Note: the PDK is modified. The flow below ran on ASAP7 with modified .lib files, in which the cells' delays, pin capacitances and power were randomly rescaled. The results are therefore not those of the original ASAP7. The other PDK files (.lef, .gds, wire RC) are unchanged.

`config.mk`:
```
export PLATFORM = asap7
export DESIGN_NAME = alu_exec_ctrl
export DESIGN_NICKNAME = d
export VERILOG_FILES = /design/src/rtl/alu_exec_ctrl.sv
export SDC_FILE = /design/constraint.sdc
export NUM_CORES = 1
export LEC_CHECK = 0
export ABC_CLOCK_PERIOD_IN_PS = 260
export BC_NLDM_LIB_FILES = /design/modified/asap7sc7p5t_AO_RVT_FF_nldm_211120.lib /design/modified/asap7sc7p5t_INVBUF_RVT_FF_nldm_220122.lib /design/modified/asap7sc7p5t_OA_RVT_FF_nldm_211120.lib /design/modified/asap7sc7p5t_SIMPLE_RVT_FF_nldm_211120.lib /design/modified/asap7sc7p5t_SEQ_RVT_FF_nldm_220123.lib
export BUFFER_PORTS_ARGS = -buffer_cell BUFx2_ASAP7_75t_R
export CAP_MARGIN = 20
export CORE_ASPECT_RATIO = 1.2
export CORE_MARGIN = 1
export CORE_UTILIZATION = 49
export CORNER = BC
export DETAILED_ROUTE_END_ITERATION = 8
export HOLD_SLACK_MARGIN = 6.0
export PLACE_DENSITY = 0.79
export SYNTH_ARGS = -nofsm -noshare
export SYNTH_HDL_FRONTEND = slang
export SYNTH_SLANG_ARGS = --single-unit
```
`constraint.sdc`:
```
# times in ps, capacitances in fF
create_clock -name clk -period 260 [get_ports clk]
set_input_delay 52 -clock clk [delete_from_list [all_inputs] [get_ports clk]]
set_output_delay 52 -clock clk [all_outputs]
set_load 2 [all_outputs]
```
`src/rtl/alu_exec_ctrl.sv`:
```
// -----------------------------------------------------------------------------
// alu_exec_ctrl
//
// Execute-stage sequencer wrapped around the ALU. One decoded op is accepted
// per valid/ready handshake. Its operands and opcode are registered toward the
// ALU for one EXEC cycle. The ALU result, the flag update and the branch
// resolution are captured at the edge that ends EXEC. The result is then held
// until writeback accepts it. This block owns the architectural CCR
// (Z=bit0, N=bit1, C=bit2).
//
// Optional feature: define CCR_SAVE_EN to add a saved-flag register.
// With it, INT (28) saves the CCR and clears it, and RTI (26) restores it.
// Without it, INT and RTI behave as NOP.
//
// Ports
//   clk, rst_n             clock; synchronous active-low reset
//   in_valid/in_ready      decode handshake
//   in_op                  opcode
//   in_rs, in_rd           operand values
//   in_dst, in_wb          writeback index and write-enable
//   alu_op/alu_rs/alu_rd   registered opcode and operands driven to the ALU
//   alu_result/alu_ccr     ALU result and next-flag value
//   alu_jump               ALU branch-condition signal
//   ccr                    architectural flag register
//   jump_taken             one-cycle pulse when a branch resolves taken
//   out_valid/out_ready    writeback handshake
//   out_result/out_dst     captured result and destination index
//   out_wb                 captured write-enable
// -----------------------------------------------------------------------------
module alu_exec_ctrl #(
   parameter int DW  = 16,
   parameter int OPW = 5,
   parameter int RW  = 3
) (
   input  logic           clk,
   input  logic           rst_n,
   input  logic           in_valid,
   output logic           in_ready,
   input  logic [OPW-1:0] in_op,
   input  logic [DW-1:0]  in_rs,
   input  logic [DW-1:0]  in_rd,
   input  logic [RW-1:0]  in_dst,
   input  logic           in_wb,
   output logic [OPW-1:0] alu_op,
   output logic [DW-1:0]  alu_rs,
   output logic [DW-1:0]  alu_rd,
   input  logic [DW-1:0]  alu_result,
   input  logic [2:0]     alu_ccr,
   input  logic           alu_jump,
   output logic [2:0]     ccr,
   output logic           jump_taken,
   output logic           out_valid,
   input  logic           out_ready,
   output logic [DW-1:0]  out_result,
   output logic [RW-1:0]  out_dst,
   output logic           out_wb
);

   typedef enum logic [1:0] {S_IDLE, S_EXEC, S_HOLD} state_t;

   localparam logic [OPW-1:0] OP_NOT = OPW'(1);
   localparam logic [OPW-1:0] OP_DEC = OPW'(5);
   localparam logic [OPW-1:0] OP_ADD = OPW'(9);
   localparam logic [OPW-1:0] OP_SHR = OPW'(14);
   localparam logic [OPW-1:0] OP_JZ  = OPW'(20);
   localparam logic [OPW-1:0] OP_JC  = OPW'(22);
   localparam logic [OPW-1:0] OP_JMP = OPW'(23);
`ifdef CCR_SAVE_EN
   localparam logic [OPW-1:0] OP_RTI = OPW'(26);
   localparam logic [OPW-1:0] OP_INT = OPW'(28);
`endif

   state_t         state_q, state_d;
   logic [OPW-1:0] alu_op_q, alu_op_d;
   logic [DW-1:0]  alu_rs_q, alu_rs_d;
   logic [DW-1:0]  alu_rd_q, alu_rd_d;
   logic [RW-1:0]  pend_dst_q, pend_dst_d;   // dst/wb of the op currently in EXEC
   logic           pend_wb_q, pend_wb_d;
   logic [2:0]     ccr_q, ccr_d;
   logic           jump_taken_q, jump_taken_d;
   logic           out_valid_q, out_valid_d;
   logic [DW-1:0]  out_result_q, out_result_d;
   logic [RW-1:0]  out_dst_q, out_dst_d;
   logic           out_wb_q, out_wb_d;
`ifdef CCR_SAVE_EN
   logic [2:0]     saved_q, saved_d;
`endif

   logic accept;
   logic is_flag_op;
   logic is_cond_br;
   logic is_branch;

   assign in_ready = (state_q == S_IDLE) || (state_q == S_HOLD && out_ready);
   assign accept   = in_valid && in_ready;

   // Opcode classes are decoded from the registered opcode, i.e. the op in EXEC.
   assign is_cond_br = (alu_op_q >= OP_JZ) && (alu_op_q <= OP_JC);
   assign is_branch  = is_cond_br || (alu_op_q == OP_JMP);
   assign is_flag_op = ((alu_op_q >= OP_NOT) && (alu_op_q <= OP_DEC)) ||
                       ((alu_op_q >= OP_ADD) && (alu_op_q <= OP_SHR)) ||
                       is_cond_br;

   always_comb begin
      // NOTE: every signal gets a default first, so no path can leave it
      // unassigned and infer a latch.
      state_d      = state_q;
      alu_op_d     = alu_op_q;
      alu_rs_d     = alu_rs_q;
      alu_rd_d     = alu_rd_q;
      pend_dst_d   = pend_dst_q;
      pend_wb_d    = pend_wb_q;
      ccr_d        = ccr_q;
      jump_taken_d = 1'b0;
      out_valid_d  = out_valid_q;
      out_result_d = out_result_q;
      out_dst_d    = out_dst_q;
      out_wb_d     = out_wb_q;
`ifdef CCR_SAVE_EN
      saved_d      = saved_q;
`endif

      case (state_q)
         S_IDLE: if (accept) state_d = S_EXEC;
         S_EXEC: begin
            out_result_d = alu_result;
            out_dst_d    = pend_dst_q;
            out_wb_d     = pend_wb_q && !is_branch;  // branches retire without a write
            out_valid_d  = 1'b1;
            jump_taken_d = (is_cond_br && alu_jump) || (alu_op_q == OP_JMP);
            if (is_flag_op) ccr_d = alu_ccr;
`ifdef CCR_SAVE_EN
            else if (alu_op_q == OP_INT) begin
               saved_d = ccr_q;
               ccr_d   = 3'b000;
            end
            else if (alu_op_q == OP_RTI) ccr_d = saved_q;
`endif
            state_d = S_HOLD;
         end
         S_HOLD: begin
            if (out_ready) begin
               out_valid_d = 1'b0;
               state_d     = in_valid ? S_EXEC : S_IDLE;
            end
         end
         default: state_d = S_IDLE;
      endcase

      // Acceptance only happens in IDLE or HOLD, so this never disturbs EXEC.
      if (accept) begin
         alu_op_d   = in_op;
         alu_rs_d   = in_rs;
         alu_rd_d   = in_rd;
         pend_dst_d = in_dst;
         pend_wb_d  = in_wb;
      end
   end

   // NOTE: state is updated only with non-blocking assignments, so every flop
   // samples the values from before the edge.
   always_ff @(posedge clk) begin
      if (!rst_n) begin
         state_q      <= S_IDLE;
         alu_op_q     <= '0;
         alu_rs_q     <= '0;
         alu_rd_q     <= '0;
         pend_dst_q   <= '0;
         pend_wb_q    <= 1'b0;
         ccr_q        <= 3'b000;
         jump_taken_q <= 1'b0;
         out_valid_q  <= 1'b0;
         out_result_q <= '0;
         out_dst_q    <= '0;
         out_wb_q     <= 1'b0;
`ifdef CCR_SAVE_EN
         saved_q      <= 3'b000;
`endif
      end else begin
         state_q      <= state_d;
         alu_op_q     <= alu_op_d;
         alu_rs_q     <= alu_rs_d;
         alu_rd_q     <= alu_rd_d;
         pend_dst_q   <= pend_dst_d;
         pend_wb_q    <= pend_wb_d;
         ccr_q        <= ccr_d;
         jump_taken_q <= jump_taken_d;
         out_valid_q  <= out_valid_d;
         out_result_q <= out_result_d;
         out_dst_q    <= out_dst_d;
         out_wb_q     <= out_wb_d;
`ifdef CCR_SAVE_EN
         saved_q      <= saved_d;
`endif
      end
   end

   assign alu_op     = alu_op_q;
   assign alu_rs     = alu_rs_q;
   assign alu_rd     = alu_rd_q;
   assign ccr        = ccr_q;
   assign jump_taken = jump_taken_q;
   assign out_valid  = out_valid_q;
   assign out_result = out_result_q;
   assign out_dst    = out_dst_q;
   assign out_wb     = out_wb_q;

endmodule

```
`asap7_excerpts/config.mk`:
```
# Excerpt of asap7/config.mk
# A value set with ?= is a default, which the design's own settings replace.
export DONT_USE_CELLS          = *x1p*_ASAP7* *xp*_ASAP7*
export DONT_USE_CELLS          += SDF* ICG*
export IO_PLACER_H             ?= M4
export IO_PLACER_V             ?= M5
export PLACE_DENSITY ?= 0.60
export MIN_ROUTING_LAYER       ?= M2
export MIN_CLK_ROUTING_LAYER   ?= M4
export MAX_ROUTING_LAYER       ?= M7
```
`asap7_excerpts/tech.lef`:
```
# Excerpt of asap7/lef/asap7_tech_1x_201209.lef
LAYER M2
  TYPE ROUTING ;
  DIRECTION HORIZONTAL ;
  WIDTH 0.018 ;
  PITCH 0.045 0.036 ;
END M2
LAYER M3
  TYPE ROUTING ;
  DIRECTION VERTICAL ;
  PITCH 0.036 ;
  WIDTH 0.018 ;
END M3
LAYER M4
  TYPE ROUTING ;
  DIRECTION HORIZONTAL ;
  PITCH 0.048 ;
  WIDTH 0.024 ;
END M4
LAYER M5
  TYPE ROUTING ;
  DIRECTION VERTICAL ;
  PITCH 0.048 ;
  WIDTH 0.024 ;
END M5
LAYER M6
  TYPE ROUTING ;
  DIRECTION HORIZONTAL ;
  PITCH 0.064 ;
  WIDTH 0.032 ;
END M6
LAYER M7
  TYPE ROUTING ;
  DIRECTION VERTICAL ;
  PITCH 0.064 ;
  WIDTH 0.032 ;
  TYPE ROUTING ;
  DIRECTION VERTICAL ;
END M7
# Excerpt of asap7/lef/asap7sc7p5t_28_R_1x_220121a.lef
SITE asap7sc7p5t
  CLASS CORE ;
  SIZE 0.054 BY 0.270 ;
END asap7sc7p5t
```
`asap7_excerpts/setRC.tcl`:
```
# Excerpt of asap7/setRC.tcl
# kohm/um and fF/um, for estimates until the routed wires are extracted.
set_layer_rc -layer M2 -resistance 4.62311E-02 -capacitance 1.84542E-01
set_layer_rc -layer M3 -resistance 3.63251E-02 -capacitance 1.53955E-01
set_layer_rc -layer M4 -resistance 2.03083E-02 -capacitance 1.89434E-01
set_layer_rc -layer M5 -resistance 1.93005E-02 -capacitance 1.71593E-01
set_layer_rc -layer M6 -resistance 1.18619E-02 -capacitance 1.76146E-01
set_layer_rc -layer M7 -resistance 1.25311E-02 -capacitance 1.47030E-01
set_wire_rc -signal -resistance 3.23151E-02 -capacitance 1.73323E-01
set_wire_rc -clock -resistance 5.13971E-02 -capacitance 1.44549E-01
```
`asap7_excerpts/modified/cells.lib`:
```
/* modified .lib: these are not the original PDK's values */
/* An excerpt, not the whole library; the values are the modified ones that the flow read. Cells:
   for some kinds of gate, the type with the most total area after synthesis of run 1. Some cells of
   the worst setup path after layout of run 1 are included. Delay tables are given for some arcs of
   that path, cut to the rows and columns near its slews and loads. Further tables are examples,
   with their first few index points only. All files have the units and conditions of the first.
   Other cells, attributes and tables are omitted. */
/* /design/modified/asap7sc7p5t_AO_RVT_FF_nldm_211120.lib (modified) */
library (asap7sc7p5t_AO_RVT_FF_nldm_211120) {
  delay_model : table_lookup;
  capacitive_load_unit (1,ff);
  leakage_power_unit : "1pW";
  time_unit : "1ps";
  voltage_unit : "1V";
  input_threshold_pct_fall : 50;
  input_threshold_pct_rise : 50;
  nom_voltage : 0.77;
  output_threshold_pct_fall : 50;
  output_threshold_pct_rise : 50;
  slew_lower_threshold_pct_fall : 10;
  slew_lower_threshold_pct_rise : 10;
  slew_upper_threshold_pct_fall : 90;
  slew_upper_threshold_pct_rise : 90;
  lu_table_template (delay_template_7x7_x1) {
    variable_1 : input_net_transition;
    variable_2 : total_output_net_capacitance;
  }
  power_lut_template (power_template_7x7_x1) {
    variable_1 : input_transition_time;
    variable_2 : total_output_net_capacitance;
  }
  cell (AO21x1_ASAP7_75t_R) {
    area : 0.08748;
    leakage_power () {
      value : 53.3098;
    }
    pin (Y) {
      direction : output;
      function : "(A1 * A2) + (B)";
      max_capacitance : 46.08;
      timing () {
        related_pin : "A1";
        timing_sense : positive_unate;
        timing_type : combinational;
        cell_rise (delay_template_7x7_x1) {
          index_1 ("5, 10");
          index_2 ("0.72, 1.44, 2.88");
          values ( \
            "18.4582, 21.8634, 27.9626", \
            "19.7725, 23.1833, 29.2743" \
          );
        }
      }
      internal_power () {
        related_pin : "B";
        when : "(!A1 * !A2)";
        rise_power (power_template_7x7_x1) {
          index_1 ("5, 10");
          index_2 ("0.72, 1.44, 2.88");
          values ( \
            "0.198055, 0.207373, 0.215453", \
            "0.188545, 0.196212, 0.204576" \
          );
        }
      }
    }
    pin (A1) {
      direction : input;
      capacitance : 0.601408;
      rise_capacitance : 0.601408;
      fall_capacitance : 0.593249;
    }
    pin (A2) {
      direction : input;
      capacitance : 0.615148;
      rise_capacitance : 0.615148;
      fall_capacitance : 0.614981;
    }
    pin (B) {
      direction : input;
      capacitance : 0.615429;
      rise_capacitance : 0.608013;
      fall_capacitance : 0.615429;
    }
  }
}
/* /design/modified/asap7sc7p5t_INVBUF_RVT_FF_nldm_220122.lib (modified) */
library (asap7sc7p5t_INVBUF_RVT_FF_nldm_211120) {
  lu_table_template (delay_template_7x7_x1) {
    variable_1 : input_net_transition;
    variable_2 : total_output_net_capacitance;
  }
  cell (BUFx2_ASAP7_75t_R) {
    area : 0.0729;
    leakage_power () {
      value : 92.1973;
    }
    pin (Y) {
      direction : output;
      function : "A";
      max_capacitance : 92.16;
    }
    pin (A) {
      direction : input;
      capacitance : 0.767466;
      rise_capacitance : 0.767466;
      fall_capacitance : 0.767019;
    }
  }
  cell (BUFx6f_ASAP7_75t_R) {
    area : 0.1458;
    pin (Y) {
      direction : output;
      function : "A";
      max_capacitance : 184.32;
      timing () {
        related_pin : "A";
        timing_sense : positive_unate;
        timing_type : combinational;
        cell_rise (delay_template_7x7_x1) {
          index_1 ("10, 20");
          index_2 ("2.88, 5.76, 11.52");
          values ( \
            "19.8981, 22.5347, 27.0774", \
            "23.853, 26.5202, 31.0825" \
          );
        }
      }
    }
    pin (A) {
      direction : input;
      capacitance : 1.7731;
      rise_capacitance : 1.7731;
      fall_capacitance : 1.76839;
    }
  }
  cell (INVx1_ASAP7_75t_R) {
    area : 0.04374;
    leakage_power () {
      value : 39.7918;
    }
    pin (Y) {
      direction : output;
      function : "!A";
      max_capacitance : 46.08;
      timing () {
        related_pin : "A";
        timing_sense : negative_unate;
        timing_type : combinational;
        cell_rise (delay_template_7x7_x1) {
          index_1 ("5, 10, 20");
          index_2 ("0.72, 1.44, 2.88");
          values ( \
            "6.33211, 8.73981, 13.4545", \
            "8.13408, 10.7901, 15.4835", \
            "10.6842, 14.2122, 19.7714" \
          );
        }
      }
    }
    pin (A) {
      direction : input;
      capacitance : 0.656367;
      rise_capacitance : 0.656331;
      fall_capacitance : 0.656367;
    }
  }
}
/* /design/modified/asap7sc7p5t_OA_RVT_FF_nldm_211120.lib (modified) */
library (asap7sc7p5t_OA_RVT_FF_nldm_211120) {
  lu_table_template (delay_template_7x7_x1) {
    variable_1 : input_net_transition;
    variable_2 : total_output_net_capacitance;
  }
  power_lut_template (power_template_7x7_x1) {
    variable_1 : input_transition_time;
    variable_2 : total_output_net_capacitance;
  }
  cell (OA211x2_ASAP7_75t_R) {
    area : 0.11664;
    leakage_power () {
      value : 65.922;
    }
    pin (Y) {
      direction : output;
      function : "(A1 * B * C) + (A2 * B * C)";
      max_capacitance : 92.16;
      internal_power () {
        related_pin : "C";
        when : "(!A1 * A2 * B)";
        rise_power (power_template_7x7_x1) {
          index_1 ("5, 10, 20");
          index_2 ("1.44, 2.88");
          values ( \
            "0.413599, 0.424412", \
            "0.409764, 0.42021", \
            "0.405003, 0.413829" \
          );
        }
      }
    }
    pin (A1) {
      direction : input;
      capacitance : 0.497873;
      rise_capacitance : 0.493708;
      fall_capacitance : 0.497873;
    }
    pin (A2) {
      direction : input;
      capacitance : 0.524785;
      rise_capacitance : 0.524462;
      fall_capacitance : 0.524785;
    }
    pin (B) {
      direction : input;
      capacitance : 0.402056;
      rise_capacitance : 0.402056;
      fall_capacitance : 0.395868;
    }
    pin (C) {
      direction : input;
      capacitance : 0.41148;
      rise_capacitance : 0.41148;
      fall_capacitance : 0.404011;
    }
  }
  cell (OA21x2_ASAP7_75t_R) {
    area : 0.10206;
    pin (Y) {
      direction : output;
      function : "(A1 * B) + (A2 * B)";
      max_capacitance : 92.16;
      timing () {
        related_pin : "A1";
        timing_sense : positive_unate;
        timing_type : combinational;
        cell_rise (delay_template_7x7_x1) {
          index_1 ("20, 40");
          index_2 ("2.88, 5.76");
          values ( \
            "29.844, 35.6007", \
            "35.3969, 41.2221" \
          );
        }
      }
    }
    pin (A1) {
      direction : input;
      capacitance : 0.568888;
      rise_capacitance : 0.56131;
      fall_capacitance : 0.568888;
    }
    pin (A2) {
      direction : input;
      capacitance : 0.596611;
      rise_capacitance : 0.596611;
      fall_capacitance : 0.596547;
    }
    pin (B) {
      direction : input;
      capacitance : 0.585415;
      rise_capacitance : 0.585415;
      fall_capacitance : 0.578912;
    }
  }
}
/* /design/modified/asap7sc7p5t_SIMPLE_RVT_FF_nldm_211120.lib (modified) */
library (asap7sc7p5t_SIMPLE_RVT_FF_nldm_250407) {
  lu_table_template (delay_template_7x7) {
    variable_1 : input_net_transition;
    variable_2 : total_output_net_capacitance;
  }
  cell (AND3x1_ASAP7_75t_R) {
    area : 0.08748;
    cell_leakage_power : 80.6029;
    leakage_power () {
      value : 80.6029;
    }
    pin (Y) {
      direction : output;
      function : "(A * B * C)";
      max_capacitance : 46.08;
      timing () {
        related_pin : "A";
        timing_sense : positive_unate;
        timing_type : combinational;
        cell_rise (delay_template_7x7) {
          index_1 ("5, 10, 20");
          index_2 ("0.72, 1.44, 2.88");
          values ( \
            "23.2499, 27.0286, 33.4809", \
            "25.1034, 28.8611, 35.3034", \
            "28.7776, 32.555, 39.0176" \
          );
        }
      }
    }
    pin (A) {
      direction : input;
      capacitance : 0.895051;
      rise_capacitance : 0.893818;
      fall_capacitance : 0.895051;
    }
    pin (B) {
      direction : input;
      capacitance : 0.839052;
      rise_capacitance : 0.839052;
      fall_capacitance : 0.823748;
    }
    pin (C) {
      direction : input;
      capacitance : 0.884221;
      rise_capacitance : 0.884221;
      fall_capacitance : 0.867865;
    }
  }
  cell (NAND2x1_ASAP7_75t_R) {
    area : 0.08748;
    cell_leakage_power : 71.5623;
    leakage_power () {
      value : 71.5623;
    }
    pin (Y) {
      direction : output;
      function : "(!A) + (!B)";
      max_capacitance : 46.08;
      timing () {
        related_pin : "A";
        timing_sense : negative_unate;
        timing_type : combinational;
        cell_rise (delay_template_7x7) {
          index_1 ("5, 10, 20");
          index_2 ("0.72, 1.44");
          values ( \
            "8.22024, 10.3426", \
            "9.95762, 12.0927", \
            "13.032, 15.5724" \
          );
        }
      }
    }
    pin (A) {
      direction : input;
      capacitance : 1.10056;
      rise_capacitance : 1.10056;
      fall_capacitance : 1.06622;
    }
    pin (B) {
      direction : input;
      capacitance : 1.10216;
      rise_capacitance : 1.10052;
      fall_capacitance : 1.10216;
    }
  }
  cell (NOR3x1_ASAP7_75t_R) {
    area : 0.16038;
    cell_leakage_power : 34.9104;
    leakage_power () {
      value : 34.9104;
    }
    pin (Y) {
      direction : output;
      function : "(!A * !B * !C)";
      max_capacitance : 46.08;
      timing () {
        related_pin : "A";
        timing_sense : negative_unate;
        timing_type : combinational;
        cell_rise (delay_template_7x7) {
          index_1 ("5, 10, 20");
          index_2 ("0.72, 1.44");
          values ( \
            "8.7103, 11.3902", \
            "10.4793, 13.1952", \
            "12.7144, 16.2894" \
          );
        }
      }
    }
    pin (A) {
      direction : input;
      capacitance : 1.85145;
      rise_capacitance : 1.85145;
      fall_capacitance : 1.84537;
    }
    pin (B) {
      direction : input;
      capacitance : 1.80147;
      rise_capacitance : 1.73791;
      fall_capacitance : 1.80147;
    }
    pin (C) {
      direction : input;
      capacitance : 1.75079;
      rise_capacitance : 1.68032;
      fall_capacitance : 1.75079;
    }
  }
  cell (OR3x1_ASAP7_75t_R) {
    area : 0.08748;
    cell_leakage_power : 42.2279;
    leakage_power () {
      value : 42.2279;
    }
    pin (Y) {
      direction : output;
      function : "(A) + (B) + (C)";
      max_capacitance : 46.08;
      timing () {
        related_pin : "A";
        timing_sense : positive_unate;
        timing_type : combinational;
        cell_rise (delay_template_7x7) {
          index_1 ("5, 10");
          index_2 ("0.72, 1.44");
          values ( \
            "13.3806, 16.1686", \
            "15.2655, 18.057" \
          );
        }
      }
    }
    pin (A) {
      direction : input;
      capacitance : 0.738675;
      rise_capacitance : 0.738675;
      fall_capacitance : 0.737288;
    }
    pin (B) {
      direction : input;
      capacitance : 0.692901;
      rise_capacitance : 0.67965;
      fall_capacitance : 0.692901;
    }
    pin (C) {
      direction : input;
      capacitance : 0.730283;
      rise_capacitance : 0.715474;
      fall_capacitance : 0.730283;
    }
  }
}
/* /design/modified/asap7sc7p5t_SEQ_RVT_FF_nldm_220123.lib (modified) */
library (asap7sc7p5t_SEQ_RVT_FF_nldm_220123) {
  lu_table_template (delay_template_7x7) {
    variable_1 : input_net_transition;
    variable_2 : total_output_net_capacitance;
  }
  power_lut_template (passive_power_template_7x1) {
    variable_1 : input_transition_time;
  }
  cell (DFFHQNx1_ASAP7_75t_R) {
    area : 0.2916;
    leakage_power () {
      value : 119.051;
    }
    pin (QN) {
      direction : output;
      function : "IQN";
      max_capacitance : 46.08;
      timing () {
        related_pin : "CLK";
        timing_sense : non_unate;
        timing_type : rising_edge;
        cell_rise (delay_template_7x7) {
          index_1 ("20, 40");
          index_2 ("0.72, 1.44, 2.88");
          values ( \
            "58.3532, 63.4865, 71.8729", \
            "64.0601, 69.2028, 77.5863" \
          );
        }
      }
    }
    pin (CLK) {
      direction : input;
      capacitance : 0.574211;
      rise_capacitance : 0.569194;
      fall_capacitance : 0.574211;
      internal_power () {
        when : "(!D * !QN)";
        fall_power (passive_power_template_7x1) {
          index_1 ("5, 10");
          values ( \
            "0.70804, 0.702325" \
          );
        }
      }
    }
    pin (D) {
      direction : input;
      capacitance : 0.683485;
      rise_capacitance : 0.683485;
      fall_capacitance : 0.681182;
    }
    ff (IQN,IQNN) {
      clocked_on : "CLK";
      next_state : "!D";
    }
  }
}
```
# results with the modified .lib
# Word level (Yosys, flattened, before mapping)
# Index checks and enable logic that the tools add are counted.
# W data, S select, Z words.
totals:
  register_bits: 68
  in_bits: 65
  output_inout_bits: 63
  word_cells: 48
classes:
  n_lt_le_gt_ge: 6
  eq_ne: 5
  muxes: 6
  n_reduce_logical: 19
ops:
  columns: ["op", "count"]
  rows:
  - ["$reduce_and A2 Y1", 4]
  - ["$logic_and A1 B1 Y1", 7]
  - ["$pmux W2 S3", 1]
  - ["$eq A5 B5 Y1 const B", 1]
  - ["$ge A5 B1 Y1 const B", 1]
  - ["$ge A5 B4 Y1 const B", 1]
  - ["$ge A5 B5 Y1 const B", 1]
  - ["$le A5 B3 Y1 const B", 1]
  - ["$le A5 B4 Y1 const B", 1]
  - ["$le A5 B5 Y1 const B", 1]
  - ["$logic_or A1 B1 Y1", 5]
  - ["$mux W2", 2]
  - ["$ne A2 B2 Y1 const B", 2]
  - ["$eq A2 B1 Y1 const B", 1]
  - ["$eq A2 B2 Y1 const B", 1]
  - ["$logic_not A2 Y1", 1]
  - ["$mux W1", 2]
  - ["$pmux W1 S2", 1]
  - ["$reduce_bool A2 Y1", 1]
  - ["$logic_not A1 Y1", 1]

# Depth between registers and ports, before layout
# Gate-level depths: netlist of run 1.
depth:
  word_depth: 6
  mapped_depth: 5
  depth_no_buf: 4

# Least setup slack after synthesis of run 1
# Ideal clock, no wire load.
synth_path:
  kind: "register to register"
  from: "register state_q[1]"
  to: "register alu_op_q[0], in the netlist alu_op[0]"
  setup_time_ps: 23.4
  arrival_ps: 214.7
  required_time_ps: 236.6
  setup_slack_ps: 21.9
  stages_incl_launch_ff: 5
  n_path_buf: 1
  synth_period_minus_slack_ps: 238.1
  path_cell_list: "DFFHQNx1 > OA21x2 > NAND2x1 > BUFx2 > OA211x2"
synth_via:
  elab_chain_len: 4
  word_cells_on_any_way: 5
  classes_between: "eq/ne: 1; reduce/logical: 4"
synth_rtl:
  columns: ["item", "line_no", "text"]
  rows:
  - ["from (decl)", "73", "state_t state_q, state_d;"]
  - ["from (signal assigned)", "180", "state_q <= state_d;"]
  - ["$eq A2 B2 Y1", "94", "assign in_ready = (state_q == S_IDLE) || (state_q == S_HOLD && out_ready);"]
  - ["$logic_and A1 B1 Y1", "94", null]
  - ["$logic_or A1 B1 Y1 *", "94", null]
  - ["$logic_and A1 B1 Y1 *", "95", "assign accept = in_valid && in_ready;"]
  - ["to (signal assigned)", "181", "alu_op_q <= alu_op_d;"]
  - ["to (decl)", "74", "logic [OPW-1:0] alu_op_q, alu_op_d;"]
# Mark *: on every way between the ends. The rest lies on a longest branch, timed or not.
# A chain may end at the register's enable or synchronous reset.

# Final worst setup path of run 1
layout_path:
  from: "register state_q[1]"
  to: "output in_ready"
layout_via:
  elab_chain_len: 3
  word_cells_on_any_way: 4
  classes_between: "eq/ne: 1; reduce/logical: 3"
layout_rtl:
  columns: ["item", "line_no", "text"]
  rows:
  - ["$eq A2 B2 Y1", "94", null]
  - ["$logic_and A1 B1 Y1", "94", null]
  - ["$logic_or A1 B1 Y1 *", "94", null]
  - ["to (decl)", "38", "output logic in_ready,"]
# Marked as above.

# Cells and area after synthesis of run 1, for the excerpt's cell types
synth_cell_usage:
  columns: ["cell_type", "count", "area_um2"]
  rows:
  - ["DFFHQNx1", 68, 19.829]
  - ["OA211x2", 65, 7.582]
  - ["AO21x1", 39, 3.412]
  - ["INVx1", 65, 2.843]
  - ["OR3x1", 18, 1.575]
  - ["BUFx2", 20, 1.458]
  - ["NAND2x1", 8, 0.700]
  - ["AND3x1", 4, 0.350]
  - ["OA21x2", 3, 0.306]
  - ["NOR3x1", 1, 0.160]
  - ["BUFx6f", 1, 0.146]
  - ["other types (7)", 12, 1.298]
  - ["all cells", 304, 39.658]

# Slew, load and delay along the final worst setup path of run 1
# Loads are pin plus wire capacitance. Wire resistance can move a delay away from a plain table lookup.
layout_launch:
  kind: "register to output"
  launch_clock_arrival_ps: 79.0
layout_path_arcs:
  columns: ["cell_type", "arc", "edges", "input_wire_delay_ps", "input_transition_ps", "load_cap_fF", "arc_delay_ps"]
  rows:
  - ["DFFHQNx1", "CLK -> QN", "rise -> rise", 0.0, 39.4, 1.67, 70.3]
  - ["OA21x2", "A1 -> Y", "rise -> rise", 0.1, 28.8, 3.02, 32.5]
  - ["BUFx6f", "A -> Y", "rise -> rise", 0.3, 18.1, 3.23, 23.3]
  - ["BUFx6f", "A -> Y", "rise -> rise", 0.4, 10.8, 2.26, 19.6]
layout_path_end:
  arrival_ps: 225.8
  required_time_ps: 208.0
  setup_slack_ps: -17.8

# results with the modified .lib
==> qor.csv, run 1 <==
metric,value,unit
die height,11.9,um
ANT nets after route,0,
I/O pin count,128,
HP Class,in2reg,
Final Skew,5.81,ps
worst-path maximum fanout,2,
FMAX,3600,MHz
vias in the first global route,3389,
# rows,36,
number of port buffers,127,
share of cells above drive strength 1,57.3,%
Mapped Nets,369,
final setup margin,-17.8,ps
cell count after synthesis,304,
layer with the highest usage,M2,
Worst Tran Pin Value,98.6,ps
type of destination of the critical path,output port,
Post-DP HPWL,681,um
CTS max path bufs,2,
# clock sinks,68,
M2 GRT Util,20.0,%
CTS H-tree depth,3,
MaxCap Viol Count,0,
Synth async-reset ratio,0,%
Worst VDD drop,4.28,mV
Netlist Area Pre-Place,39.7,um2
largest net degree at the start of global routing,44,
internal reg-to-reg setup slack,11,ps
Tmin final,278,ps
Sum Neg Setup Slack,-17.8,ps
clk root buf,BUFx2,
run status,"finished, violations left",
Yosys Warn Count,1,
most common cell in the netlist,DFFHQNx1,
initial core utilization,50.0,%
total gr overflow,0,
synthesis-stage register bit count,68,
M4 usage,3.53,%
Layout Nets,545,
hold path depth,3,
WL M2,329,um
Fillers,424,
Finished Cell Area,55.5,um2
Synth top cells by count,"DFFHQNx1 (68), INVx1 (65), OA211x2 (65)",
Final Hold Viols,0,
hold_sp,in_rs[6],
Final period util,107,%
n_diodes,0,
Synth Flop Type,DFFHQNx1,
DR iter-0 viols,102,
unique cell type count in the Yosys netlist,18,
Synth-to-Final Area Change,40.0,%
die width,10.2,um
drt via density,6.22,
WL final,965,um
"Slew Viols, Final",0,
via count,3452,
worst hold slack,15.9,ps
post-synthesis area per instance,0.130,um2
M4 WL post-DR,103,um
M3 global-route usage,19.2,%
DR DRC count,0,
worst hold endpoint,alu_rs[6],
drt wl/cell,1.74,um
leak pwr,28.3,nW
Worst-Skew Late Latency,79,ps
Critical Path AT,226,ps
Placeable Area,79.3,um2
Startpoint Class,flip-flop,
post-synth top area cell,DFFHQNx1,
Worst setup startpoint,state_q[1],
clock slew at reported path FFs,41,ps
required time worst endpoint,208,ps
Placement Cell Area,50.1,um2
WS Path Type,reg2out,
failing checks,setup timing,
relative slew slack,69.2,%
Synth area leaders,"DFFHQNx1 (50%), OA211x2 (19%), AO21x1 (8.6%), INVx1 (7.2%), OR3x1 (4.0%)",
endpoints failing setup,1,
CTS tree,built,
reg2reg path depth,6,
die area,121,um2
number of buffers created by CTS,9,
GRT Util Overall,9.67,%
register area share after synthesis,50.0,%
pwr/cell area,17100,nW/um2
first-pass GRT wire length,1480,um
global placement routability congestion,0.521,
WL M3,460,um
DP Worst Slack,14.8,ps
RSZ-0062 raised after global routing,true,
first-pass detailed-route iteration total,3,
post-layout util,70.0,%
worst reg2reg endpoint,pend_dst_q[1],
FF-to-FF Start,state_q[1],
Synth top area share,50.0,%
[repair_timing]
action / 4_1_cts / 5_1_grt
pin swaps: 1 / 1
setup buffers: 7 / 1
resized for setup: 3 / 6
endpoints found under the hold margin: 43 / 0
hold buffers: 43 / 0
endpoints found under the setup margin: 4 / 23
cloned: 1 / 0
[kinds of logic after synthesis]
kind of cell    Yosys count  share of synthesized area (%)
buf+inv                  90                           12.5
compound gates          108                           28.8
flops                    68                           50.0
simple gates             38                           8.75
[stage by stage]
| step | total power [W] | cells |
|---|---|---|
| global placement | 0.000681 | 489 |
| detailed placement | 0.000684 | 489 |
| floorplan | 0.000615 | 304 |
| finish | 0.000952 | 555 |
| global route | 0.000975 | 555 |
| CTS | 0.000951 | 554 |
[final cells by class]
class	instances	area [um2]	share of cell area (%)
Clock buffer	12	1.15	2.08
Clock inverter	2	0.131	0.236
Inverter	66	2.96	5.33
Multi-Input combinational cell	146	14.9	26.8
Sequential cell	68	19.8	35.7
Tap cell	72	2.10	3.78
Timing Repair Buffer	189	14.4	26.0
[flip-flops by register name, summed over array words and instances (netlist names), 2 cells and up]
signal	cells
state_q	2
alu_rs	16
pend_dst_q	3
out_result	16
out_dst	3
ccr	3
alu_rd	16
alu_op	5
[cell usage in the layout (no fill, tap or decap), drive strengths merged]
master	count
AND2	2
OR4	4
AO21	39
NOR3	1
DFFHQN	68
OA211	65
OA21	3
BUF	201
AND4	1
AOI21	1
NAND2	8
AND3	4
OR3	18
INV	68
[worst max path at each step]
stage	to	slack [ps]	depth (start not counted)
after detailed placement	pend_dst_q[2]	15	5
after global routing	in_ready	-28	3
after floorplan	alu_op[0]	22	4
final	in_ready	-18	3
after global placement	pend_dst_q[0]	19	5
after CTS	in_ready	-22	3
[critical path: stages, from the launching register on]
cell,delay [ps]
DFFHQNx1,70
OA21x2,32
BUFx6f,23
BUFx6f,20
[power breakdown]
part	internal, W	switching (W)
Clock	0.000108	0.000147
Sequential	0.000420	0.0000114
Combinational	0.000162	0.000102
Total	0.000690	0.000261
[layer usage]
layer / vias to the layer above / part of all wire, %
M1: 1381 / -
M2: 1733 / 34
M3: 247 / 48
M4: 91 / 11
M5: 0 / 7.4
M6: 0 / 0
M7: - / 0
Power figures use the tool's default switching activity.
==> inputs of run 2 (changes only) <==
--- a/config.mk
+++ b/config.mk
@@ -11,11 +11,11 @@
 export CAP_MARGIN = 20
 export CORE_ASPECT_RATIO = 1.2
 export CORE_MARGIN = 1
-export CORE_UTILIZATION = 49
+export CORE_UTILIZATION = 40
 export CORNER = BC
 export DETAILED_ROUTE_END_ITERATION = 8
 export HOLD_SLACK_MARGIN = 6.0
-export PLACE_DENSITY = 0.79
+export PLACE_DENSITY = 0.67
 export SYNTH_ARGS = -nofsm -noshare
 export SYNTH_HDL_FRONTEND = slang
 export SYNTH_SLANG_ARGS = --single-unit
# results with the modified .lib
==> run 2 against run 1 <==
  * Global-route usage is 1.4 points lower
  * Sequential share of layout area shrank 0.10 points
  * Clock-buffer cell count up 1
  * Combinational power decreased by 2%
  * Via count shrank 0.32%
  * Utilization shrank 13 points
  * Die area increased by 18%
  * Final area grew 0.29%
  * Wire length stayed put
  * Flip-flop and latch count stayed put
  * Hold slack worse by 1.8 ps
  * The flow now finishes without violations
==> qor.csv, run 2 (synthesis gave the netlist of run 1 again) <==
metric,value,unit
Worst VDD drop,4.83,mV
final std cells w/o fill,561,
I/O pin count,128,
RSZ-0062 raised after global routing,true,
hold path depth,2,
global placement routability congestion,0.546,
"commonest non-fill, non-tap cells in the layout","BUFx2 (168), DFFHQNx1 (68), INVx1 (66)",
total gr overflow,0,
"Slew Viols, Final",0,
drt via density,6.13,
leak pwr,28.2,nW
Layout Nets,541,
Worst Tran Pin Value,97.3,ps
number of port buffers,127,
Fillers,551,
die area,143,um2
Startpoint Class,flip-flop,
M4 WL post-DR,87,um
"commonest non-fill, non-tap cell in the layout",BUFx2,
Placeable Area,97.4,um2
reg2reg path depth,6,
post-layout util,57.2,%
FMAX,3960,MHz
n_diodes,0,
DR DRC count,0,
number of buffers created by CTS,9,
first-pass GRT wire length,1500,um
GRT Util Overall,8.30,%
worst-path maximum fanout,2,
WL final,965,um
drt wl/cell,1.72,um
# rows,40,
Tmin final,252,ps
Synth-to-Final Area Change,40.4,%
Placed Instances,498,
initial core utilization,40.7,%
worst reg2reg endpoint,pend_dst_q[1],
MaxCap Viol Count,0,
die height,12.9,um
run status,finished clean,
# clock sinks,68,
Critical Path AT,200,ps
endpoints failing setup,0,
largest net degree at the start of global routing,69,
worst hold endpoint,state_q[0],
first-pass detailed-route iteration total,4,
CTS tree,built,
DP Worst Slack,14.1,ps
die width,11.1,um
WL M2,355,um
CTS H-tree depth,3,
WL M3,453,um
HP Class,in2reg,
final setup margin,7.78,ps
share of cells above drive strength 1,56.3,%
FF-to-FF Start,state_q[1],
hold_sp,in_valid,
DR top layer,M5,
pwr/cell area,18000,nW/um2
clk root buf,BUFx4,
required time worst endpoint,208,ps
max incr delay on CP,66,ps
clock slew at reported path FFs,26,ps
crit-path cells,"OA21x2, BUFx3",
Final Skew,4.54,ps
critical path's slowest cell,DFFHQNx1,
via count,3441,
Worst-Skew Late Latency,79,ps
internal reg-to-reg setup slack,11,ps
worst hold slack,14.1,ps
relative slew slack,69.6,%
type of destination of the critical path,output port,
vias in the first global route,3294,
DR iter-0 viols,107,
Final Hold Viols,0,
WS Path Type,reg2out,
Post-DP HPWL,691,um
ANT nets after route,0,
Final period util,97.0,%
CTS max path bufs,2,
[run 2: changes by cell type in the layout (fill, tap and decap cells not counted)]
| cell | before | now |
|---|---|---|
| INVx2 | 5 | 3 |
| BUFx4f | 1 | 0 |
| BUFx2 | 178 | 168 |
| INVx4 | 1 | 0 |
| BUFx4 | 0 | 9 |
| INVx1 | 62 | 66 |
| BUFx6f | 7 | 5 |
| BUFx8 | 2 | 3 |
[run 2: area by class of cell]
cell class                 instances  area, um2  area share [%]
clock buffer                      13       1.59            2.85
multi-input combinational        146       14.9            26.7
sequential                        68       19.8            35.6
tap                               80       2.33            4.19
timing repair buffer             185       14.0            25.1
clock inverter                     3      0.131           0.236
inverter                          66       2.93            5.26
[run 2: timing repair]
action	in CTS	in global routing
setup buffers	3	2
resized for setup	0	3
endpoints found under the hold margin	41	1
endpoints found under the setup margin	1	5
pin swaps	1	1
hold buffers	41	1
[run 2: how the worst max path moves through the flow]
stage	start	end	slack (ps)	cells after the start
finish	state_q[1]	in_ready	8	2
CTS	state_q[1]	in_ready	1	2
detailed placement	state_q[1]	pend_dst_q[0]	14	5
floorplan	state_q[1]	alu_op[0]	22	4
global placement	state_q[1]	pend_dst_q[0]	17	5
global route	state_q[0]	in_ready	-1	2
[run 2: critical path, delay by kind of cell (launching register included)]
kind                   cells  cell delay (ps)
DFF                        1               66
buffers and inverters      1               24
AOI/OAI and AO/OA          1               31
[run 2: metrics by stage]
stage / TNS, ps / total power (W) / cell area (um2)
4_1_cts: 0 / 0.00101 / 55.4
2_1_floorplan: 0 / 0.000615 / 39.7
5_1_grt: -0.969 / 0.00103 / 55.7
3_5_place_dp: 0 / 0.000685 / 50.4
6_report: 0 / 0.00100 / 55.7
3_3_place_gp: 0 / 0.000684 / 50.4
[run 2: power by group]
group,switching (W),internal (W)
Clock,0.000150,0.000165
Sequential,0.0000107,0.000419
Combinational,0.000101,0.000159
Total,0.000261,0.000743
[run 2: routing by layer]
metal  vias up  global-route usage, %
M7           -                      0
M6           0                      0
M2        1751                   17.5
M4          88                   2.98
M5           0                   4.63
M1        1375                      -
M3         227                   15.9
